**src/rtl/alu_pipe.sv**
```systemverilog
// Handshaked, parametrised ALU with a held output register, status flags and a
// multi-cycle restoring divider (one quotient bit per clock, MSB first).
module alu_pipe #(
    parameter int N   = 8,
    parameter int OPW = 3
) (
    input  logic           clk,
    input  logic           rst,
    input  logic           in_valid,
    output logic           in_ready,
    input  logic [N-1:0]   a,
    input  logic [N-1:0]   b,
    input  logic [OPW-1:0] op,
    output logic           out_valid,
    input  logic           out_ready,
    output logic [N-1:0]   result,
    output logic           flag_zero,
    output logic           flag_carry,
    output logic           flag_ovf,
    output logic           flag_dz,
    output logic           busy
);
    localparam int CW = $clog2(N);

    localparam logic [OPW-1:0] OP_ADD = OPW'(0);
    localparam logic [OPW-1:0] OP_SUB = OPW'(1);
    localparam logic [OPW-1:0] OP_MUL = OPW'(2);
    localparam logic [OPW-1:0] OP_DIV = OPW'(3);
    localparam logic [OPW-1:0] OP_SHL = OPW'(4);
    localparam logic [OPW-1:0] OP_SHR = OPW'(5);
    localparam logic [OPW-1:0] OP_ROL = OPW'(6);
    localparam logic [OPW-1:0] OP_ROR = OPW'(7);

    typedef enum logic {IDLE, DIV} state_t;

    state_t          state;
    logic [CW-1:0]   count;
    logic [N-1:0]    rem;
    logic [N-1:0]    quo;
    logic [N-1:0]    dvs;

    logic            accept;
    logic            start_div;
    logic [N-1:0]    alu_res;
    logic            alu_carry;
    logic            alu_ovf;
    logic            alu_dz;
    logic [N:0]      sum;
    logic [N:0]      diff;
    logic [2*N-1:0]  prod;
    logic [N:0]      trial;
    logic            trial_ge;
    logic [N-1:0]    next_rem;
    logic [N-1:0]    next_quo;

    assign in_ready  = (state == IDLE) && (!out_valid || out_ready);
    assign accept    = in_valid && in_ready;
    assign start_div = (op == OP_DIV) && (b != '0);
    assign busy      = (state == DIV);

    always_comb begin
        sum       = {1'b0, a} + {1'b0, b};
        diff      = {1'b0, a} - {1'b0, b};
        prod      = {{N{1'b0}}, a} * {{N{1'b0}}, b};
        alu_res   = '0;
        alu_carry = 1'b0;
        alu_ovf   = 1'b0;
        alu_dz    = 1'b0;
        case (op)
            OP_ADD: begin
                alu_res   = sum[N-1:0];
                alu_carry = sum[N];
                alu_ovf   = (a[N-1] == b[N-1]) && (sum[N-1] != a[N-1]);
            end
            OP_SUB: begin
                alu_res   = diff[N-1:0];
                alu_carry = diff[N];
                alu_ovf   = (a[N-1] != b[N-1]) && (diff[N-1] != a[N-1]);
            end
            OP_MUL: begin
                alu_res   = prod[N-1:0];
                alu_carry = |prod[2*N-1:N];
            end
            // Only reached with b == 0; nonzero divisors go to the iterative path.
            OP_DIV: begin
                alu_res = '1;
                alu_dz  = 1'b1;
            end
            OP_SHL: begin
                alu_res   = {a[N-2:0], 1'b0};
                alu_carry = a[N-1];
            end
            OP_SHR: begin
                alu_res   = {1'b0, a[N-1:1]};
                alu_carry = a[0];
            end
            OP_ROL:  alu_res = {a[N-2:0], a[N-1]};
            OP_ROR:  alu_res = {a[0], a[N-1:1]};
            default: alu_res = '0;
        endcase
    end

    // Restoring step: shift the next dividend bit into the partial remainder.
    always_comb begin
        trial    = {rem, quo[N-1]};
        trial_ge = (trial >= {1'b0, dvs});
        next_rem = trial_ge ? N'(trial - {1'b0, dvs}) : trial[N-1:0];
        next_quo = {quo[N-2:0], trial_ge};
    end

    always_ff @(posedge clk) begin
        if (rst) begin
            state      <= IDLE;
            count      <= '0;
            rem        <= '0;
            quo        <= '0;
            dvs        <= '0;
            out_valid  <= 1'b0;
            result     <= '0;
            flag_zero  <= 1'b0;
            flag_carry <= 1'b0;
            flag_ovf   <= 1'b0;
            flag_dz    <= 1'b0;
        end else begin
            if (out_ready) begin
                out_valid <= 1'b0;
            end
            case (state)
                IDLE: begin
                    if (accept && start_div) begin
                        state <= DIV;
                        count <= '0;
                        rem   <= '0;
                        quo   <= a;
                        dvs   <= b;
                    end else if (accept) begin
                        out_valid  <= 1'b1;
                        result     <= alu_res;
                        flag_zero  <= (alu_res == '0);
                        flag_carry <= alu_carry;
                        flag_ovf   <= alu_ovf;
                        flag_dz    <= alu_dz;
                    end
                end
                // The output register is guaranteed empty here, so completion may load it freely.
                DIV: begin
                    rem   <= next_rem;
                    quo   <= next_quo;
                    count <= count + CW'(1);
                    if (count == CW'(N-1)) begin
                        state      <= IDLE;
                        out_valid  <= 1'b1;
                        result     <= next_quo;
                        flag_zero  <= (next_quo == '0);
                        flag_carry <= 1'b0;
                        flag_ovf   <= 1'b0;
                        flag_dz    <= 1'b0;
                    end
                end
                default: state <= IDLE;
            endcase
        end
    end
endmodule

```
**config.mk**
```make
export PLATFORM = ihp-sg13g2
export DESIGN_NAME = alu_pipe
export DESIGN_NICKNAME = d
export VERILOG_FILES = /design/src/rtl/alu_pipe.sv
export SDC_FILE = /design/constraint.sdc
export NUM_CORES = 1
export LEC_CHECK = 0
export BUFFER_PORTS_ARGS = -buffer_cell sg13g2_buf_2
export CORE_UTILIZATION = 63
export DETAILED_ROUTE_END_ITERATION = 10
export PLACE_DENSITY_LB_ADDON = 0.3
export SETUP_SLACK_MARGIN = 0.02
export SYNTH_ARGS = -nofsm -noshare
export SYNTH_HDL_FRONTEND = slang
export SYNTH_SLANG_ARGS = --single-unit
```
**constraint.sdc**
```tcl
create_clock -name clk -period 3.25 [get_ports clk]
set_input_delay 0.975 -clock clk [delete_from_list [all_inputs] [get_ports clk]]
set_output_delay 0.975 -clock clk [all_outputs]
set_load 0.02 [all_outputs]
```
==> results.py, run 1 <==
metrics = {
    "worst_setup_path": {
        "crit_fanout": 8,
        "reg2reg_depth": 13,
        "cp_launch_type": "input port",
        "arrival_ns": 2.99,
        "critical_path.endpoint_type": "flop",
        "critical_path_rt_ns": 3.35,
        "worstSetupPathType": "input port to flop",
    },
    "power": {
        "pwr-share-comb": 0.334,
        "clkPwrFrac": 0.164,
        "sequentialPowerShare": 0.501,
        "power_density_over_cell_area_mw_per_mm2": 147.7,
        "total_switching_power_uw": 421.4,
        "total_leakage_power_nw": 310.7,
        "switching_share": 0.2967,
        "p_int_uw": 998.3,
        "vdd_ir_drop_max_mv": 3.448,
    },
    "cells_and_area": {
        "area_growth_pct": 6.280,
        "net_count_reported_at_finish": 867,
        "antenna_cells": 0,
        "post-route-cell-area_sq_mm": 0.009611,
        "stdcell_count": 849,
        "reg_area_sq_mm": 0.002009,
        "multiInputGateArea_sq_mm": 0.006214,
        "post_route_cells_drive_above_1_share": 0.07185,
        "fill_cells": 757,
    },
    "placed_design": {
        "gp_congestion": 0.5162,
        "post-place-ws_ns": 0.1605,
        "port-buffer-count": 37,
        "hpwlAfterDp_microns": 16240,
        "number_of_placed_instances_taps_included": 833,
        "placement.cell_area_sq_mm": 0.009442,
    },
    "logic_synthesis": {
        "warnings_synthesis": 1,
        "synth-seq-area-share": 0.2221,
        "cells_after_synthesis": 753,
        "yosysTopAreaCell": "dfrbpq_1",
        "synthMostInstantiatedCell": "nand2_1",
        "netlist_top_cells_area": "dfrbpq_1 22%, xnor2_1 9.6%, nand2_1 8.3%",
        "yosys.area.top_type_share": 0.2221,
        "synth.cell_area_sq_mm": 0.009043,
        "synth_top_cells_by_count": "104 x nand2_1, 80 x a21oi_1, 69 x nor2_1, 61 x o21ai_1, 60 x xnor2_1",
        "ff_latch_count_synth": 41,
        "yosysUniqueCellTypes": 34,
        "ys_dominant_reg_cell": "dfrbpq_1",
        "syn_area_per_cell_sq_um": 12.01,
    },
    "die": {
        "floorplan.die.width_microns": 154.8,
        "io_pins": 38,
        "design.die.area_sq_mm": 0.02396,
        "start_util": 0.6457,
        "taps": 0,
        "chipHeight_microns": 154.8,
        "number_of_placement_rows": 31,
        "core_sq_mm": 0.01401,
    },
    "clock_tree": {
        "cts_buffers": 9,
        "cell_at_the_root_of_the_clock_tree": "buf_4",
        "cts_setup_buffers": 0,
        "cts.htree.levels": 3,
        "hold_buffers": 0,
        "cts.reportedPaths.clkPinSlew_ns": 0.05,
        "tritoncts": "built",
        "resize_count_post_cts": 0,
        "clkSinkCount": 41,
        "clock_latency_ns": 0.23,
        "cts.path.max_buffers": 2,
    },
    "routing": {
        "detailedRoute.firstIterationViolations": 530,
        "route.detailed.drc": 0,
        "post_drt_via_cell_ratio": 6.570,
        "vias": 5578,
        "dr.pass1.iters": 4,
        "detail_route.wl_per_cell_microns": 23.28,
        "totalWireLength_microns": 19770,
        "final_antenna_net_count": 0,
    },
    "timing": {
        "max_slew_margin": 0.8664,
        "post-route-worst-setup-slack_ns": 0.3624,
        "layout_worst_path_cycle_share": 0.8885,
        "totalNegativeSetupSlack_ns": 0,
        "least_margin_pin_slew_ns": 0.3350,
        "clock-skew-final_ns": 0.004751,
        "final_max_slew_viol_count": 0,
        "max_clock_freq_mhz": 346.3,
        "fanout_violations": 0,
        "setup_viol": 0,
        "period_needed_ns": 2.888,
        "fin_worst_hold_slack_ns": 0.2966,
        "unrepaired_setup_endpoints_after_global_routing": "no",
        "hold_viol": 0,
    },
    "global_route": {
        "grt.overflow.total": 0,
        "global_route_wire_length_before_repair_microns": 32230,
        "pin_count_of_the_biggest_net_entering_global_routing": 9,
        "groute.usage.overall": 0.1131,
        "grt_antenna_before_repair": 0,
        "grt_pass1_vias": 5167,
    },
    "run_status": {
        "status": "finished clean",
    },
    "run": {
        "max_cap_viol_count": 0,
    },
    "min_path": {
        "hold_path_depth": 2,
        "worstHoldPathType": "flop to flop",
    },
}
## state kept, by name, summed over array words and instances (netlist names)
register / count
dvs: 8
quo: 8
rem: 8
result: 8
count: 3
busy: 1
flag_carry: 1
flag_dz: 1
flag_ovf: 1
flag_zero: 1
out_valid: 1
## power groups by stage
stage | clock, mW | combinational (mW) | sequential [mW]
floorplan | 0 | 0.368 | 0.725
global placement | 0 | 0.448 | 0.721
detailed placement | 0 | 0.465 | 0.721
CTS | 0.238 | 0.467 | 0.712
global route | 0.261 | 0.522 | 0.713
finish | 0.233 | 0.475 | 0.712
## layout make-up
class                           count  share of cell area
Clock buffer                        9             0.01359
Timing Repair Buffer              100             0.08269
Multi-Input combinational cell    628              0.6466
Tie cell                           41             0.03096
Clock inverter                      7            0.003965
Sequential cell                    41              0.2090
Inverter                           23             0.01322
## cells by family after synthesis
kind of cell / synth area share
buf+inv: 0.08990
compound gates: 0.2288
xor+xnor: 0.1316
flops: 0.2221
other cells: 0.0008027
simple gates: 0.3187
mux: 0.008027
## critical path, stage by stage
cell	delay, ns
buf_2	0.07
buf_1	0.18
a22oi_1	0.09
o21ai_1	0.20
inv_1	0.13
nor3_2	0.14
mux2_1	0.19
a221oi_1	0.11
xnor2_1	0.19
o21ai_1	0.18
nand3_1	0.09
nand3_1	0.12
a221oi_1	0.22
a21oi_1	0.10
## worst paths after layout
check	from	end	slack, ns
worst min-delay path	result[0]	result[0]	0.30
worst max register to register	quo[7]	rem[1]	1.07
worst min register to register	result[0]	result[0]	0.30
worst max-delay path	b[3]	flag_carry	0.36
## layer usage
layer	vias up	track usage	wire, microns
Metal5	-	0	42
Metal4	7	0.008573	1808
Metal3	327	0.1462	7372
Metal2	2496	0.3193	10540
Metal1	2748	-	-
## metrics by stage
step / power, mW / utilization
6_report: 1.420 / 0.6862
5_1_grt: 1.495 / 0.6862
4_1_cts: 1.417 / 0.6862
3_5_place_dp: 1.187 / 0.6742
3_3_place_gp: 1.169 / 0.6742
2_1_floorplan: 1.093 / -
## layout by cell type, fill, tap and decap left out
| cell type | synthesis | layout |
|---|---|---|
| a22oi_1 | 26 | 26 |
| xor2_1 | 22 | 22 |
| inv_1 | 22 | 29 |
| nand2_1 | 104 | 104 |
| nand4_1 | 8 | 8 |
| nor2b_1 | 16 | 16 |
| a21oi_1 | 80 | 80 |
| nor4_1 | 12 | 12 |
| inv_2 | 1 | 1 |
| nor2_1 | 69 | 69 |
| or2_1 | 23 | 23 |
| or3_1 | 5 | 5 |
| and2_1 | 20 | 20 |
| a221oi_1 | 21 | 21 |
| nand2_2 | 11 | 11 |
| a21o_1 | 16 | 16 |
| buf_2 | 2 | 38 |
| nand3_1 | 16 | 16 |
| tiehi | 1 | 41 |
| nor3_2 | 1 | 1 |
| xnor2_1 | 60 | 60 |
| or4_1 | 1 | 1 |
| buf_4 | 4 | 9 |
| o21ai_1 | 61 | 61 |
| buf_1 | 42 | 62 |
| dfrbpq_1 | 41 | 41 |
| nand2b_2 | 1 | 1 |
| and3_1 | 4 | 4 |
| mux2_1 | 4 | 4 |
| nand3b_1 | 6 | 6 |
| nand2b_1 | 24 | 24 |
| nor3_1 | 17 | 17 |
No activity file was read; power rests on OpenSTA's default activity.
==> run 2: changes to the inputs <==
CORE_ASPECT_RATIO = 0.5   (was default)
==> run 2 against run 1 <==
Compared with the run above:
- worst setup slack got worse by 0.027 ns
- wire length down 5.6%
- first-iteration DRC count decreased by 21%
- largest cell class unchanged
- critical path type unchanged
==> results.py, run 2 (synthesis gave the netlist of run 1 again) <==
metrics = {
    "worst_setup_path": {
        "critical_path_rt_ns": 3.31,
        "worstReg2RegStart": "rem[0]",
        "crit_fanout": 8,
        "worstSetupPathType": "input port to flop",
        "timing.rr.end": "rem[3]",
        "critical_path.endpoint_type": "flop",
        "r2r_setup_slack_ns": 1.19,
        "reg2reg_depth": 13,
        "arrival_ns": 2.97,
        "cp_launch_type": "input port",
    },
    "placed_design": {
        "gp_congestion": 0.4995,
        "hpwlAfterDp_microns": 15250,
        "port-buffer-count": 37,
        "placement.cell_area_sq_mm": 0.009426,
    },
    "routing": {
        "vias": 5344,
        "totalWireLength_microns": 18660,
        "post_drt_via_cell_ratio": 6.309,
        "dr.pass1.iters": 5,
        "final_antenna_net_count": 0,
        "route.detailed.drc": 0,
        "detailedRoute.firstIterationViolations": 421,
        "detail_route.wl_per_cell_microns": 22.03,
    },
    "timing": {
        "totalNegativeSetupSlack_ns": 0,
        "hold_viol": 0,
        "unrepaired_setup_endpoints_after_global_routing": "no",
        "setup_viol": 0,
        "layout_worst_path_cycle_share": 0.8968,
        "max_clock_freq_mhz": 343.1,
        "fanout_violations": 0,
        "max_slew_margin": 0.8769,
        "final_max_slew_viol_count": 0,
        "least_margin_pin_slew_ns": 0.3087,
        "clock-skew-final_ns": 0.002025,
        "period_needed_ns": 2.915,
    },
    "die": {
        "core_sq_mm": 0.01405,
        "design.die.area_sq_mm": 0.02447,
        "start_util": 0.6436,
        "number_of_placement_rows": 22,
        "chipHeight_microns": 119.7,
        "floorplan.die.width_microns": 204.4,
        "io_pins": 38,
        "taps": 0,
    },
    "cells_and_area": {
        "fill_cells": 748,
        "post_route_cells_drive_above_1_share": 0.07084,
        "net_count_reported_at_finish": 865,
        "mostFrequentLayoutCell": "nand2_1",
        "postLayoutCoreUtil": 0.6887,
        "area_growth_pct": 7.002,
        "most_frequent_cells_in_the_layout": "104 x nand2_1, 80 x a21oi_1, 69 x nor2_1, 61 x o21ai_1, 61 x buf_1",
        "post-route-cell-area_sq_mm": 0.009676,
        "antenna_cells": 0,
    },
    "clock_tree": {
        "cts.htree.levels": 3,
        "cts.reportedPaths.clkPinSlew_ns": 0.03,
        "tritoncts": "built",
        "cts_setup_buffers": 0,
        "resize_count_post_cts": 0,
        "cts.path.max_buffers": 2,
        "cell_at_the_root_of_the_clock_tree": "buf_8",
        "hold_buffers": 0,
        "clock_latency_ns": 0.17,
        "clkSinkCount": 41,
        "cts_buffers": 9,
    },
    "power": {
        "power_density_over_cell_area_mw_per_mm2": 158.4,
        "total_leakage_power_nw": 312.9,
        "power.total_mw": 1.533,
        "vdd_ir_drop_max_mv": 2.889,
    },
    "min_path": {
        "min_from": "flag_ovf",
        "worstHoldPathType": "flop to flop",
        "min_to": "flag_ovf",
        "hold_path_depth": 2,
    },
    "global_route": {
        "pin_count_of_the_biggest_net_entering_global_routing": 9,
        "grt_antenna_before_repair": 0,
        "grt.overflow.total": 0,
        "groute.usage.overall": 0.1051,
        "grt_pass1_vias": 5226,
        "global_route_wire_length_before_repair_microns": 30920,
    },
    "run": {
        "max_cap_viol_count": 0,
    },
    "run_status": {
        "status": "finished clean",
    },
}
==> run 2: metal layers <==
metal   track usage  part of all wire  vias to the layer above  wire, microns
Metal3       0.1743              0.47                      174           8753
Metal5            0            0.0019                        -             35
Metal2       0.2555              0.48                     2416           9050
Metal1            -                 -                     2747              -
Metal4    0.0005692             0.044                        7            821
==> run 2: metrics by stage <==
step / std cells / hold slack (ns) / setup slack (ns)
global placement: 831 / 0.2893 / 0.2858
floorplan: 793 / 0.2777 / 0.6086
global route: 847 / 0.3118 / 0.1720
detailed placement: 831 / 0.2918 / 0.1987
finish: 847 / 0.2977 / 0.3353
CTS: 847 / 0.3010 / 0.3738
==> run 2: worst max path at each step <==
stage,depth (start not counted),from,endpoint,slack [ns]
floorplan,13,a[0],result[7],0.61
global placement,14,a[3],result[7],0.29
detailed placement,14,a[3],result[7],0.20
CTS,14,a[3],result[7],0.37
global route,14,a[3],result[7],0.17
finish,14,a[3],result[7],0.34
==> run 2: area by class of cell <==
class                   count  area, sq um  share of cell area
clock buffers               9        212.3             0.02194
clock inverters             7        38.10            0.003938
inverters                  23        127.0             0.01313
multi-input cells         628         6214              0.6422
flip-flops and latches     41         2009              0.2076
tie cells                  41        297.6             0.03075
repair buffers             98        778.4             0.08044
==> run 2: worst max-delay path, cell delays in order <==
cell	delay, ns
buf_2	0.08
buf_1	0.18
buf_1	0.23
inv_1	0.12
a221oi_1	0.28
o21ai_1	0.15
a21oi_1	0.20
a21oi_1	0.11
a21oi_1	0.08
a22oi_1	0.09
xnor2_1	0.12
nand2_1	0.05
nand3b_1	0.16
a21o_1	0.14
==> run 2: power breakdown <==
part / switching (mW) / internal, mW
Clock: 0.137 / 0.210
Combinational: 0.285 / 0.186
Sequential: 0.00873 / 0.707
==> run 3: changes to the inputs <==
CELL_PAD_IN_SITES_DETAIL_PLACEMENT = 0   (was default)
CELL_PAD_IN_SITES_GLOBAL_PLACEMENT = 2   (was default)
CORE_UTILIZATION = 39   (was 63)
==> run 3 against run 2 <==
Compared with the run above:
- first-iteration DRC count is 25% lower
- highest routed layer is now Metal4
- non-clock buffer count is 4 higher
- clock power is 1% higher
==> results.py, run 3 (synthesis gave the netlist of run 1 again) <==
metrics = {
    "clock_tree": {
        "cts_buffers": 9,
        "cell_at_the_root_of_the_clock_tree": "buf_8",
        "cts_setup_buffers": 0,
        "cts.htree.levels": 3,
        "hold_buffers": 0,
        "clock_latency_ns": 0.17,
        "clkSinkCount": 41,
        "cts.reportedPaths.clkPinSlew_ns": 0.03,
        "cts.path.max_buffers": 2,
        "tritoncts": "built",
        "resize_count_post_cts": 0,
    },
    "timing": {
        "hold_viol": 0,
        "max_slew_margin": 0.8342,
        "setup_viol": 0,
        "fin_worst_hold_slack_ns": 0.2960,
        "max_clock_freq_mhz": 341.0,
        "unrepaired_setup_endpoints_after_global_routing": "no",
        "layout_worst_path_cycle_share": 0.9022,
        "clock-skew-final_ns": 0.002635,
        "fanout_violations": 0,
        "period_needed_ns": 2.932,
        "least_margin_pin_slew_ns": 0.4156,
        "totalNegativeSetupSlack_ns": 0,
        "final_max_slew_viol_count": 0,
    },
    "power": {
        "switching_share": 0.2842,
        "sequentialPowerShare": 0.464,
        "vdd_ir_drop_max_mv": 3.546,
        "p_int_mw": 1.103,
        "total_leakage_power_nw": 836.3,
        "pwr-share-comb": 0.308,
        "total_switching_power_uw": 438.4,
        "power_density_over_cell_area_mw_per_mm2": 158.9,
        "clkPwrFrac": 0.228,
    },
    "routing": {
        "dr.pass1.iters": 4,
        "final_antenna_net_count": 0,
        "detail_route.wl_per_cell_microns": 24.51,
        "vias": 5125,
        "totalWireLength_microns": 20860,
        "detailedRoute.firstIterationViolations": 314,
        "post_drt_via_cell_ratio": 6.022,
        "route.detailed.drc": 0,
    },
    "global_route": {
        "metal2_resource_use_gr": 0.1836,
        "metal3_track_demand_over_resource_in_global_routing": 0.1415,
        "global_route_wire_length_before_repair_microns": 33670,
        "groute.layer.metal4.usage": 0,
        "groute.usage.overall": 0.08021,
        "grt.overflow.total": 0,
        "grt_pass1_vias": 5453,
        "busiest_layer": "Metal2",
        "grt_antenna_before_repair": 0,
        "pin_count_of_the_biggest_net_entering_global_routing": 9,
    },
    "min_path": {
        "hold_path_depth": 2,
        "worstHoldPathType": "flop to flop",
    },
    "worst_setup_path": {
        "worstSetupPathType": "input port to flop",
        "reg2reg_depth": 13,
        "arrival_ns": 2.99,
        "critical_path.endpoint_type": "flop",
        "critPathSlowestCell": "xnor2_1",
        "crit_path_cell_trace": "buf_2 -> buf_1 -> buf_1 -> nand2_1 -> xnor2_1 -> nand2_1 -> nand2b_1 -> a221oi_1 -> nand2b_2 -> o21ai_1 -> nand3_1 -> o21ai_1 -> nand3b_1 -> a21o_1",
        "critical_path.max_stage_delay_ns": 0.23,
        "cp_launch_type": "input port",
        "critical_path_rt_ns": 3.31,
        "crit_fanout": 7,
    },
    "placed_design": {
        "gp_congestion": 0.4700,
        "hpwlAfterDp_microns": 17120,
        "port-buffer-count": 37,
        "placement.cell_area_sq_mm": 0.009457,
    },
    "die": {
        "design.die.area_sq_mm": 0.03572,
        "io_pins": 38,
        "start_util": 0.3973,
        "core_sq_mm": 0.02276,
        "taps": 0,
        "number_of_placement_rows": 28,
        "floorplan.die.width_microns": 250.3,
        "chipHeight_microns": 142.7,
    },
    "cells_and_area": {
        "post-route-cell-area_sq_mm": 0.009707,
        "fill_cells": 1522,
        "reg_area_sq_mm": 0.002009,
        "area_growth_pct": 7.343,
        "antenna_cells": 0,
        "most_frequent_cells_in_the_layout": "104 x nand2_1, 80 x a21oi_1, 69 x nor2_1, 64 x buf_1, 61 x o21ai_1",
        "post_route_cells_drive_above_1_share": 0.07168,
        "multiInputGateArea_sq_mm": 0.006214,
        "mostFrequentLayoutCell": "nand2_1",
        "net_count_reported_at_finish": 869,
    },
    "run": {
        "max_cap_viol_count": 0,
    },
    "run_status": {
        "status": "finished clean",
    },
}
run 3: layout make-up:
type / count / share of cell area
multi-input combinational: 628 / 0.6402
sequential: 41 / 0.2069
timing repair buffer: 102 / 0.08336
tie: 41 / 0.03065
clock buffer: 9 / 0.02187
inverter: 23 / 0.01308
clock inverter: 7 / 0.003925
run 3: path summary, 6_finish.rpt:
path,from,to,slack (ns)
setup / recovery,a[1],result[7],0.32
hold / removal,result[0],result[0],0.30
setup reg to reg,quo[7],rem[1],1.14
hold reg to reg,result[0],result[0],0.30
run 3: metal layers:
layer / up-vias / share of wire / wire length [microns]
Metal1: 2748 / - / -
Metal2: 2311 / 0.49 / 10250
Metal3: 66 / 0.49 / 10310
Metal4: 0 / 0.014 / 300
Metal5: - / 0 / 0
run 3: power groups by stage:
stage / Sequential, mW / Clock, mW / Combinational (mW)
floorplan: 0.725 / 0 / 0.368
global placement: 0.722 / 0 / 0.471
detailed placement: 0.722 / 0 / 0.473
CTS: 0.715 / 0.361 / 0.475
global route: 0.717 / 0.388 / 0.532
finish: 0.715 / 0.352 / 0.476
run 3: worst max-delay path: cells and delay by family:
kind	cells	cell delay, ns
and+or+nand+nor	6	0.69
AOI/OAI and AO/OA	4	0.65
buffers and inverters	3	0.46
xor gates and xnor gates	1	0.23
run 3: through the flow:
step,util,setup WS [ns],total power [mW],cells
2_1_floorplan,-,0.6086,1.093,793
3_3_place_gp,0.4155,0.1957,1.193,835
3_5_place_dp,0.4155,0.1512,1.195,835
4_1_cts,0.4265,0.3410,1.551,851
5_1_grt,0.4265,0.1352,1.636,851
6_report,0.4265,0.3178,1.543,851
